### src/rtl/cpu_trace_buffer.sv
// Retire-trace recorder: captures {pc, instruction, alu_out, zero} into a circular buffer,
// stops POST_DEPTH entries after a trigger, then serves random-access readout.
module cpu_trace_buffer #(
    parameter int unsigned ADDR_W     = 32,
    parameter int unsigned DATA_W     = 32,
    parameter int unsigned DEPTH      = 16,
    parameter int unsigned POST_DEPTH = 4,
    localparam int unsigned IDX_W     = $clog2(DEPTH),
    localparam int unsigned ENTRY_W   = ADDR_W + 32 + DATA_W + 1
) (
    input  logic               clock,
    input  logic               reset,
    input  logic               arm,
    input  logic [1:0]         trig_mode,
    input  logic [ADDR_W-1:0]  trig_pc,
    input  logic               valid,
    input  logic [ADDR_W-1:0]  pc,
    input  logic [31:0]        instruction,
    input  logic [DATA_W-1:0]  alu_out,
    input  logic               zero,
    input  logic               rd_en,
    input  logic [IDX_W-1:0]   rd_idx,
    output logic [ENTRY_W-1:0] rd_data,
    output logic               rd_valid,
    output logic [1:0]         state,
    output logic [IDX_W:0]     count,
    output logic               triggered
);

    typedef enum logic [1:0] {StIdle = 2'd0, StPre = 2'd1, StPost = 2'd2, StDone = 2'd3} state_e;

    state_e             state_q, state_d;
    logic [IDX_W-1:0]   wr_ptr_q, wr_ptr_d;
    logic [IDX_W:0]     count_q, count_d;
    logic [IDX_W-1:0]   post_cnt_q, post_cnt_d;
    logic               triggered_q, triggered_d;
    logic [ENTRY_W-1:0] rd_data_q, rd_data_d;
    logic               rd_valid_q, rd_valid_d;

    logic [ENTRY_W-1:0] mem [DEPTH];
    logic               we;
    logic               trig_hit;
    logic               full;
    logic [IDX_W-1:0]   base;
    logic [IDX_W-1:0]   rd_addr;

    assign full    = (count_q == (IDX_W+1)'(DEPTH));
    // Once the buffer has wrapped, the oldest surviving entry sits at the write pointer.
    assign base    = full ? wr_ptr_q : '0;
    assign rd_addr = base + rd_idx;

    always_comb begin
        case (trig_mode)
            2'b00:   trig_hit = 1'b1;
            2'b01:   trig_hit = (pc == trig_pc);
            2'b10:   trig_hit = zero;
            default: trig_hit = 1'b0;
        endcase
    end

    always_comb begin
        state_d     = state_q;
        wr_ptr_d    = wr_ptr_q;
        count_d     = count_q;
        post_cnt_d  = post_cnt_q;
        triggered_d = triggered_q;
        we          = 1'b0;

        if (arm) begin
            // arm wins over a simultaneous valid: that entry is dropped
            state_d     = StPre;
            wr_ptr_d    = '0;
            count_d     = '0;
            post_cnt_d  = '0;
            triggered_d = 1'b0;
        end else if (valid && (state_q == StPre || state_q == StPost)) begin
            we       = 1'b1;
            wr_ptr_d = wr_ptr_q + 1'b1;
            if (!full) begin
                count_d = count_q + 1'b1;
            end
            if (state_q == StPre) begin
                if (trig_hit) begin
                    triggered_d = 1'b1;
                    post_cnt_d  = IDX_W'(POST_DEPTH);
                    state_d     = (POST_DEPTH == 0) ? StDone : StPost;
                end
            end else begin
                post_cnt_d = post_cnt_q - 1'b1;
                if (post_cnt_q == IDX_W'(1)) begin
                    state_d = StDone;
                end
            end
        end
    end

    always_comb begin
        rd_valid_d = 1'b0;
        rd_data_d  = rd_data_q;
        if (rd_en && (state_q == StIdle || state_q == StDone)) begin
            rd_valid_d = 1'b1;
            rd_data_d  = ({1'b0, rd_idx} < count_q) ? mem[rd_addr] : '0;
        end
    end

    always_ff @(posedge clock or negedge reset) begin
        if (!reset) begin
            state_q     <= StIdle;
            wr_ptr_q    <= '0;
            count_q     <= '0;
            post_cnt_q  <= '0;
            triggered_q <= 1'b0;
            rd_data_q   <= '0;
            rd_valid_q  <= 1'b0;
        end else begin
            state_q     <= state_d;
            wr_ptr_q    <= wr_ptr_d;
            count_q     <= count_d;
            post_cnt_q  <= post_cnt_d;
            triggered_q <= triggered_d;
            rd_data_q   <= rd_data_d;
            rd_valid_q  <= rd_valid_d;
        end
    end

    always_ff @(posedge clock) begin
        if (we) begin
            mem[wr_ptr_q] <= {pc, instruction, alu_out, zero};
        end
    end

    assign rd_data   = rd_data_q;
    assign rd_valid  = rd_valid_q;
    assign state     = state_q;
    assign count     = count_q;
    assign triggered = triggered_q;

endmodule
### config.mk
export PLATFORM = asap7
export DESIGN_NAME = cpu_trace_buffer
export DESIGN_NICKNAME = d
export VERILOG_FILES = /design/src/rtl/cpu_trace_buffer.sv
export SDC_FILE = /design/constraint.sdc
export NUM_CORES = 1
export LEC_CHECK = 0
export CORE_UTILIZATION = 43
export CORNER = BC
export CTS_CLUSTER_SIZE = 10
export DETAILED_ROUTE_END_ITERATION = 8
export DONT_BUFFER_PORTS = 1
export GPL_ROUTABILITY_DRIVEN = 0
export PLACE_DENSITY = 0.67
export SYNTH_ARGS = -nofsm -noshare
export SYNTH_HDL_FRONTEND = slang
export SYNTH_SLANG_ARGS = --single-unit
### constraint.sdc
# times in ps, capacitances in fF
create_clock -name clock -period 340 [get_ports clock]
set_input_delay 68 -clock clock [delete_from_list [all_inputs] [get_ports clock]]
set_output_delay 68 -clock clock [all_outputs]
set_load 1 [all_outputs]
==> results of run 1 <==
## cells in the final DEF, fill, tap and decap left out, drive strengths merged, types with 9 or more instances in the layout
cell       count
AND3          16
OR4            9
NAND2        782
TIEHI        114
NOR2        1558
INV          141
DFFHQN      1552
XNOR2         10
DFFASRHQN    114
OAI22          9
AO33         194
AOI21        390
BUF         1110
AND2         410
AO21        1559
XOR2          16
AO221        195
AO222         98
## worst max-delay path by stage
stage               slack (ps)           to
global placement            11  rd_data[15]
CTS                       -0.3  rd_data[67]
global route                -2  rd_data[19]
detailed placement          11  rd_data[15]
floorplan                   40  rd_data[52]
finish                       1  rd_data[28]
## per-layer routing
layer / up-vias / track usage (%)
M4: 547 / 2.953
M6: 2 / 0
M2: 40130 / 27.10
M1: 27230 / -
M5: 13 / 1.882
M7: - / 0
M3: 4518 / 23.94
## what timing repair did
item / in CTS / in global routing
setup buffers: 1 / 3
endpoints found under the setup margin: 6 / 12
hold endpoints to repair: 1671 / 0
pin swaps: 1 / 1
hold buffers: 444 / 0
cloned: 0 / 1
## kinds of logic (layout without fill, tap and decap cells)
| family | Yosys count | in the layout | synth area share [%] |
|---|---|---|---|
| AO/OA/AOI/OAI | 2472 | 2472 | 24.33 |
| buffers and inverters | 896 | 1258 | 6.009 |
| adder cells (fa/ha/maj) | 4 | 4 | 0.04904 |
| other | 1 | 114 | 0.004087 |
| flip-flops | 1666 | 1666 | 46.32 |
| AND/OR/NAND/NOR | 2792 | 2792 | 22.89 |
| XOR/XNOR | 26 | 26 | 0.3923 |
## Yosys cell counts, types with 2 or more instances
library cell	instances
BUFx3	100
OAI21x1	7
BUFx4f	6
BUFx5	2
MAJx2	4
DFFHQNx1	1552
AND4x1	4
OR5x1	2
OAI22x1	9
OA21x2	7
AO22x1	7
BUFx6f	13
AND2x2	407
OR4x1	8
AO222x2	98
XOR2x2	16
NAND2x1	782
OR2x2	3
AO21x1	1559
AOI21x1	390
XNOR2x1	2
XNOR2x2	8
AO221x1	195
AND2x4	3
BUFx2	635
AO33x2	194
DFFASRHQNx1	114
NOR2x1	1558
OA211x2	3
INVx1	136
OR3x1	4
AND3x1	15
## report_power, final
group          internal [mW]  switching, mW
clock                   7.82           3.26
combinational           2.17           1.85
sequential              9.26          0.859
total                   19.3           5.97
## cell type report
type                            instances  area (um^2)  area share, %
Multi-Input combinational cell       5294        511.7          42.46
Sequential cell                      1666        495.8          41.15
Tap cell                              461        13.44          1.116
Tie cell                              114        4.986         0.4138
Inverter                              138        6.080         0.5046
Timing Repair Buffer                  836        80.20          6.656
Clock inverter                         10        3.660         0.3037
Clock buffer                          274        89.11          7.396
## worst min-delay path: cells and delay by family
family | cells | cell delay [ps]
buffers and inverters | 4 | 53
## registers in the layout (all words and copies together) (netlist names)
| register | cells |
|---|---|
| state | 2 |
| triggered | 1 |
| count | 5 |
| mem | 1552 |
| rd_valid | 1 |
| rd_data | 97 |
| wr_ptr_q | 4 |
| post_cnt_q | 4 |
## through the flow
step / hold slack, ps / worst slack, ps / utilization, % / setup TNS, ps / instances
floorplan: 36.97 / 39.52 / - / 0 / 7970
global placement: 37.93 / 11.24 / 43.52 / 0 / 8058
detailed placement: 38.65 / 10.89 / 43.52 / 0 / 8058
CTS: 0.01636 / -0.2927 / 48.59 / -0.2927 / 8787
global route: 10.19 / -2.366 / 48.66 / -7.976 / 8793
finish: 12.94 / 1.245 / 48.66 / 0 / 8793
==> impl_metrics.json, run 1 <==
{
  "status": "completed",
  "vdd_drop_max_uv": 9448,
  "crit_required_ps": 422,
  "critical_path.slowest_cell": "DFFASRHQNx1",
  "hold_class": "in2async",
  "synthFlopType": "DFFHQNx1",
  "grt_max_degree": 98,
  "critical_path_class": "reg2reg",
  "grt_overflow": 0,
  "critical_path.max_fanout": 44,
  "dr.first_iter.drc_count": 2110,
  "setup_viol": 0,
  "rr_startpoint": "count[0]",
  "finalCritPeriodShare_pct": 99.63,
  "fin_total_pwr_mw": 25.22,
  "netlist.area_leader.share_pct": 42.28,
  "cts_sinks": 1666,
  "num_rows": 184,
  "yosys_register_bits": 1666,
  "yosys.area.top_type": "DFFHQNx1",
  "powerDensity_mw_per_mm2": 20930,
  "wl_m4_um": 2937,
  "io_buffer_count": 0,
  "cp_num_cells": 10,
  "area_growth_pct": 12.58,
  "ys_async_sr_fraction_pct": 6.843,
  "max_stage_delay_ps": 42,
  "tightest_slew_ps": 239.1,
  "diodes": 0,
  "cp_num_buf_inv": 4,
  "synth.avg_cell_area_um2": 0.1362,
  "top_layer": "M7",
  "hold_viol": 0,
  "crit_chain": "AND4x2 > INVx1 > OR4x2 > XNOR2x2 > BUFx6f > BUFx6f > BUFx3 > AOI21x1 > AO221x1 > AO222x2",
  "synthTopCellsByArea": "DFFHQNx1, AO21x1, NOR2x1",
  "maxCapViolations": 0,
  "clkLatencyLatePin_ps": 98,
  "antenna_left": 0,
  "slew_violations": 0,
  "critPathArrivalTime_ps": 421,
  "relSlewSlack_pct": 25.28,
  "drive_above_1_share_pct": 22.59,
  "cpMostUsedCell": "BUFx6f",
  "yosys_warnings": 1,
  "stdcell_area_mm2": 0.001205,
  "initial_core_util_pct": 43.22,
  "p_leak_nw": 795.0,
  "die_h_um": 51.89,
  "track_usage_pct": 11.50,
  "cp-end-kind": "flip-flop",
  "fp.dieW_um": 51.89,
  "ys_types": 46,
  "start_kind": "flip-flop",
  "period_needed_ps": 338.8,
  "finClkSkew_ps": 13.16,
  "clk_path_buf_depth": 3,
  "dp_hpwl_um": 16380,
  "fill_cells": 11220,
  "syn-cell-area_mm2": 0.001070,
  "fmax_mhz": 2952,
  "cts_root_buf": "BUFx16f",
  "rsz0062_at_grt": "true",
  "die-area_mm2": 0.002692,
  "cts_made_buffers": 184,
  "final_nets": 8374,
  "boundaryPins": 246,
  "drc_errors": 0,
  "vias_per_cell": 8.238,
  "path_clk_slew_ps": 10,
  "drt-total-wl_um": 26530,
  "wl_per_cell_um": 3.017,
  "grt_pass1_vias": 65210,
  "cts-htree-levels": 4,
  "reg2reg_depth": 10,
  "r2r_setup_slack_ps": 1,
  "dpl_cell_area_mm2": 0.001078,
  "cts_tree": "built",
  "r2r-end": "rd_data[28]",
  "coreArea_mm2": 0.002476,
  "route.m3.wl_um": 13030,
  "wl_m2_um": 9952,
  "grt_pass1_wl_um": 39070,
  "startpoint": "count[0]",
  "syn_inst": 7857,
  "ys_seq_area_share_pct": 46.32,
  "crit_family": "buffers and inverters",
  "vias": 72440,
  "firstDrtPassIters": 6
}
(Power assumes the default switching activity.)
==> inputs of run 2 (changes only) <==
--- a/config.mk
+++ b/config.mk
@@ -5,13 +5,14 @@
 export SDC_FILE = /design/constraint.sdc
 export NUM_CORES = 1
 export LEC_CHECK = 0
-export CORE_UTILIZATION = 43
+export CORE_UTILIZATION = 45
 export CORNER = BC
 export CTS_CLUSTER_SIZE = 10
 export DETAILED_ROUTE_END_ITERATION = 8
 export DONT_BUFFER_PORTS = 1
 export GPL_ROUTABILITY_DRIVEN = 0
-export PLACE_DENSITY = 0.67
+export GPL_TIMING_DRIVEN = 0
+export PLACE_DENSITY = 0.69
 export SYNTH_ARGS = -nofsm -noshare
 export SYNTH_HDL_FRONTEND = slang
 export SYNTH_SLANG_ARGS = --single-unit
==> impl_metrics.json, run 2 (same netlist as run 1, synthesis figures left out) <==
{
  "status": "complete, but fails checks",
  "violations": "setup timing",
  "drc_errors": 0,
  "firstDrtPassIters": 6,
  "clk_path_buf_depth": 3,
  "grt_max_degree": 91,
  "switching_share_pct": 24.13,
  "grt_pass1_wl_um": 42310,
  "initial_core_util_pct": 45.21,
  "fmax_mhz": 2868,
  "num_rows": 180,
  "p_int_mw": 18.97,
  "hold_viol": 0,
  "rsz0062_at_grt": "true",
  "critPathArrivalTime_ps": 436,
  "relSlewSlack_pct": 23.26,
  "antenna_left": 0,
  "drt-total-wl_um": 29850,
  "fp.dieW_um": 50.77,
  "critical_path.max_fanout": 10,
  "wl_per_cell_um": 3.291,
  "route.m3.wl_um": 14480,
  "dpl_cell_area_mm2": 0.001088,
  "setup_tns_ps": -282.9,
  "share_seq_of_total_power_pct": 40.5,
  "track_usage_pct": 13.36,
  "r2r_setup_slack_ps": -9,
  "boundaryPins": 246,
  "diodes": 0,
  "regMostFlops": "mem",
  "drive_above_1_share_pct": 25.15,
  "area_growth_pct": 14.25,
  "cts_made_buffers": 184,
  "vdd_drop_max_uv": 17070,
  "fin_total_pwr_mw": 25.00,
  "stdcell_area_mm2": 0.001223,
  "cts_tree": "built",
  "wl_m2_um": 11110,
  "p_leak_nw": 800.6,
  "clkLatencyLatePin_ps": 97,
  "grt_overflow": 0,
  "coreArea_mm2": 0.002367,
  "fill_cells": 11230,
  "p_comb_share_pct": 16.6,
  "final_cell_mix": "AO21x1, NOR2x1, DFFHQNx1",
  "cts-htree-levels": 4,
  "final_common_cell": "AO21x1",
  "vias": 76610,
  "finClkSkew_ps": 12.57,
  "critical_path_class": "reg2reg",
  "hold_class": "in2async",
  "tightest_slew_ps": 245.6,
  "crit_required_ps": 428,
  "pwr-share-clk_pct": 43.0,
  "slew_violations": 0,
  "period_needed_ps": 348.7,
  "finalCritPeriodShare_pct": 102.6,
  "io_buffer_count": 0,
  "cp-end-kind": "flip-flop",
  "dp_hpwl_um": 20630,
  "setup_viol": 72,
  "die_h_um": 50.77,
  "vias_per_cell": 8.447,
  "path_clk_slew_ps": 10,
  "powerDensity_mw_per_mm2": 20440,
  "wl_m4_um": 3453,
  "fin_ws_ps": -8.712,
  "largest_register_ffs": 1552,
  "cts_root_buf": "BUFx16f",
  "grt_pass1_vias": 67010,
  "reg2reg_depth": 12,
  "maxCapViolations": 0,
  "dr.first_iter.drc_count": 1989,
  "start_kind": "flip-flop",
  "die-area_mm2": 0.002577,
  "final_nets": 8699,
  "cts_sinks": 1666,
  "p_sw_mw": 6.032
}
## run 2: cell count changes in the layout (fill, tap and decap cells not counted), moves of 12 or more
cell     before  now
BUFx12f       4   46
BUFx24      196  184
BUFx2       527  889
BUFx6f      163   77
BUFx4f        3   42
BUFx3       212  147
## run 2: layer usage
layer  share of wire, %  vias up  track usage [%]
M7                    0        -                0
M6                0.020        0                0
M5                  2.6        8            2.534
M4                   12      562            3.863
M3                   49     5480            27.29
M2                   37    42720            31.44
M1                    -    27840                -
## run 2: power groups by stage
stage / logic, mW / registers (mW) / clock network [mW]
global route: 4.30 / 10.2 / 11.0
global placement: 3.82 / 10.3 / 0
finish: 4.14 / 10.1 / 10.7
floorplan: 3.42 / 10.2 / 0
detailed placement: 3.86 / 10.3 / 0
CTS: 4.07 / 10.1 / 10.8
## run 2: area by class of cell
cell class              instances  area [um^2]  share of cell area (%)
plain buffers                 755        68.42                   5.595
clock buffers                 231        84.16                   6.882
clock inverters                14        4.476                  0.3660
inverters                     138        6.109                  0.4996
multi-input cells            5294        510.7                   41.76
flip-flops and latches       1666        495.8                   40.54
well taps                     451        13.15                   1.075
tie cells                     114        4.986                  0.4078
repair buffers                406        35.09                   2.870
## run 2: metrics by stage
stage / utilization [%] / setup WS (ps) / cells / hold slack [ps]
6_report: 51.66 / -8.712 / 9069 / 15.11
2_1_floorplan: - / 39.52 / 7970 / 36.97
5_1_grt: 51.66 / -12.51 / 9069 / 8.269
4_1_cts: 51.15 / -11.64 / 9018 / 0.02680
3_3_place_gp: 45.98 / -43.84 / 8421 / 37.76
3_5_place_dp: 45.98 / -43.80 / 8421 / 38.52
## run 2: worst paths after layout
check,start,to
max in group asynchronous,reset,rd_data[74]
min,reset,rd_data[20]
min reg2reg,post_cnt_q[3],post_cnt_q[3]
max,wr_ptr_q[0],rd_data[77]
max reg2reg,wr_ptr_q[0],rd_data[77]
min in group clock,pc[2],mem[15][67]
## run 2: worst max-delay path, cell delays in order (launching register included)
cell	delay, ps
DFFASRHQNx1	42
BUFx6f	17
INVx3	10
OA211x2	29
OA21x2	22
XNOR2x1	25
AND2x4	24
BUFx12f	17
BUFx6f	15
BUFx4f	25
AO33x2	34
AO221x1	28
AO222x2	31
## run 2: timing repair
action	CTS	global route
hold endpoints to repair	1415	0
cloned	15	8
pin swaps	20	58
endpoints found under the setup margin	210	401
hold buffers	322	0
setup buffers	15	45
==> inputs of run 3 (changes only) <==
--- a/config.mk
+++ b/config.mk
@@ -12,7 +12,7 @@
 export DONT_BUFFER_PORTS = 1
 export GPL_ROUTABILITY_DRIVEN = 0
 export GPL_TIMING_DRIVEN = 0
-export PLACE_DENSITY = 0.69
+export PLACE_DENSITY = 0.61
 export SYNTH_ARGS = -nofsm -noshare
 export SYNTH_HDL_FRONTEND = slang
 export SYNTH_SLANG_ARGS = --single-unit
==> impl_metrics.json, run 3 (same netlist as run 1, synthesis figures left out) <==
{
  "crit_required_ps": 413,
  "vias": 76570,
  "cts-htree-levels": 4,
  "utilization_pct": 51.76,
  "multiInputGateArea_um2": 511.7,
  "drc_errors": 0,
  "fin_cells": 9126,
  "firstDrtPassIters": 5,
  "slew_violations": 0,
  "p_int_mw": 19.01,
  "critical_path.slowest_cell": "DFFASRHQNx1",
  "final_nets": 8760,
  "hold_viol": 0,
  "regMostFlops": "mem",
  "setup_viol": 92,
  "relSlewSlack_pct": 16.97,
  "p_leak_nw": 803.4,
  "initial_core_util_pct": 45.21,
  "hold_class": "in2async",
  "period_needed_ps": 356.0,
  "critPathArrivalTime_ps": 429,
  "dp_cells": 8421,
  "finClkSkew_ps": 13.95,
  "area.sequential_um2": 495.8,
  "cpMostUsedCell": "BUFx12f",
  "finalCritPeriodShare_pct": 104.7,
  "crit_chain": "AND4x2 > INVx1 > OR4x2 > XNOR2x1 > BUFx10 > BUFx12f > BUFx12f > BUFx12f > NAND2x1 > AO33x2 > AO221x1 > AO222x2",
  "coreArea_mm2": 0.002367,
  "boundaryPins": 246,
  "num_rows": 180,
  "switching_share_pct": 23.91,
  "vias_per_cell": 8.390,
  "status": "complete, but fails checks",
  "cts_tree": "built",
  "critical_path_class": "reg2reg",
  "drt-total-wl_um": 31100,
  "wl_per_cell_um": 3.408,
  "p_comb_share_pct": 16.7,
  "fin_ws_ps": -15.98,
  "dr.first_iter.drc_count": 1908,
  "maxCapViolations": 0,
  "track_usage_pct": 13.93,
  "powerDensity_mw_per_mm2": 20390,
  "area_growth_pct": 14.49,
  "cts_sinks": 1666,
  "pwr-share-clk_pct": 42.9,
  "die-area_mm2": 0.002577,
  "dpl_cell_area_mm2": 0.001088,
  "largest_register_ffs": 1552,
  "grt_overflow": 0,
  "rsz0062_at_grt": "true",
  "cts_root_buf": "BUFx16f",
  "start_kind": "flip-flop",
  "cp-end-kind": "flip-flop",
  "dp_hpwl_um": 21190,
  "antenna_left": 0,
  "path_clk_slew_ps": 10,
  "diodes": 0,
  "max_stage_delay_ps": 44,
  "die_h_um": 50.77,
  "grt_pass1_wl_um": 43610,
  "vdd_drop_max_uv": 10880,
  "grt_pass1_vias": 66860,
  "clk_path_buf_depth": 3,
  "fmax_mhz": 2809,
  "critical_path.max_fanout": 6,
  "drive_above_1_share_pct": 25.83,
  "grt_max_degree": 87,
  "final_cell_mix": "AO21x1, NOR2x1, DFFHQNx1",
  "clkLatencyLatePin_ps": 97,
  "io_buffer_count": 0,
  "stdcell_area_mm2": 0.001225,
  "fp.dieW_um": 50.77,
  "tightest_slew_ps": 265.7,
  "share_seq_of_total_power_pct": 40.5,
  "p_sw_mw": 5.974,
  "fill_cells": 11650,
  "violations": "setup timing",
  "cts_made_buffers": 184,
  "final_common_cell": "AO21x1"
}
-- run 3: cell type report --
cell class                      instances  share of cell area [%]
Buffer                                752                   5.408
Timing Repair Buffer                  470                   3.272
Inverter                              138                  0.4986
Multi-Input combinational cell       5294                   41.76
Clock inverter                          9                  0.1868
Tie cell                              114                  0.4069
Tap cell                              451                   1.073
Clock buffer                          232                   6.933
Sequential cell                      1666                   40.46
-- run 3: repair_timing --
action	CTS	global route
cloned	19	9
pin swaps	78	51
setup endpoints to repair	328	546
setup buffers	38	19
hold buffers	384	0
hold endpoints to repair	1438	0
-- run 3: per-layer routing --
metal	routed length, um	vias up	global-route usage, %
M3	15180	4662	28.81
M4	3069	521	3.554
M2	12080	43420	33.04
M1	-	27960	-
M7	0	-	0
M5	758	4	2.411
M6	6	0	0
-- run 3: power groups by stage --
stage                     Clock [mW]  Sequential [mW]  Combinational, mW
final                           10.7             10.1               4.16
after detailed placement           0             10.3               3.87
after global routing            11.0             10.2               4.34
after CTS                       10.8             10.1               4.12
after global placement             0             10.3               3.85
after floorplan                    0             10.2               3.42
-- run 3: final timing paths --
| path | slack [ps] | start | cells after the start | to |
|---|---|---|---|---|
| max reg2reg | -16 | count[0] | 12 | rd_data[4] |
| max | -16 | count[0] | 12 | rd_data[4] |
| min | 17 | reset | 3 | rd_data[42] |
| min in group clock | 20 | alu_out[31] | 4 | mem[15][32] |
| max in group asynchronous | 224 | reset | 4 | rd_data[75] |
| min reg2reg | 47 | post_cnt_q[1] | 1 | post_cnt_q[1] |
-- run 3: critical path: cells and delay by family, from the launching register on --
kind                   cells  cell delay (ps)
AO/OA/AOI/OAI              3               61
XOR/XNOR                   1               20
buffers and inverters      5               93
flip-flops                 1               44
AND/OR/NAND/NOR            3               74
-- run 3: metrics by stage --
step	total power, mW	setup WS (ps)	TNS (ps)	hold slack (ps)
after floorplan	13.67	39.52	0	36.97
after global placement	14.16	-51.94	-3809	39.05
after detailed placement	14.19	-51.65	-3805	40.16
after CTS	24.99	-31.17	-2178	0.01400
after global routing	25.50	-29.47	-1843	10.20
final	24.99	-15.98	-735.9	17.23
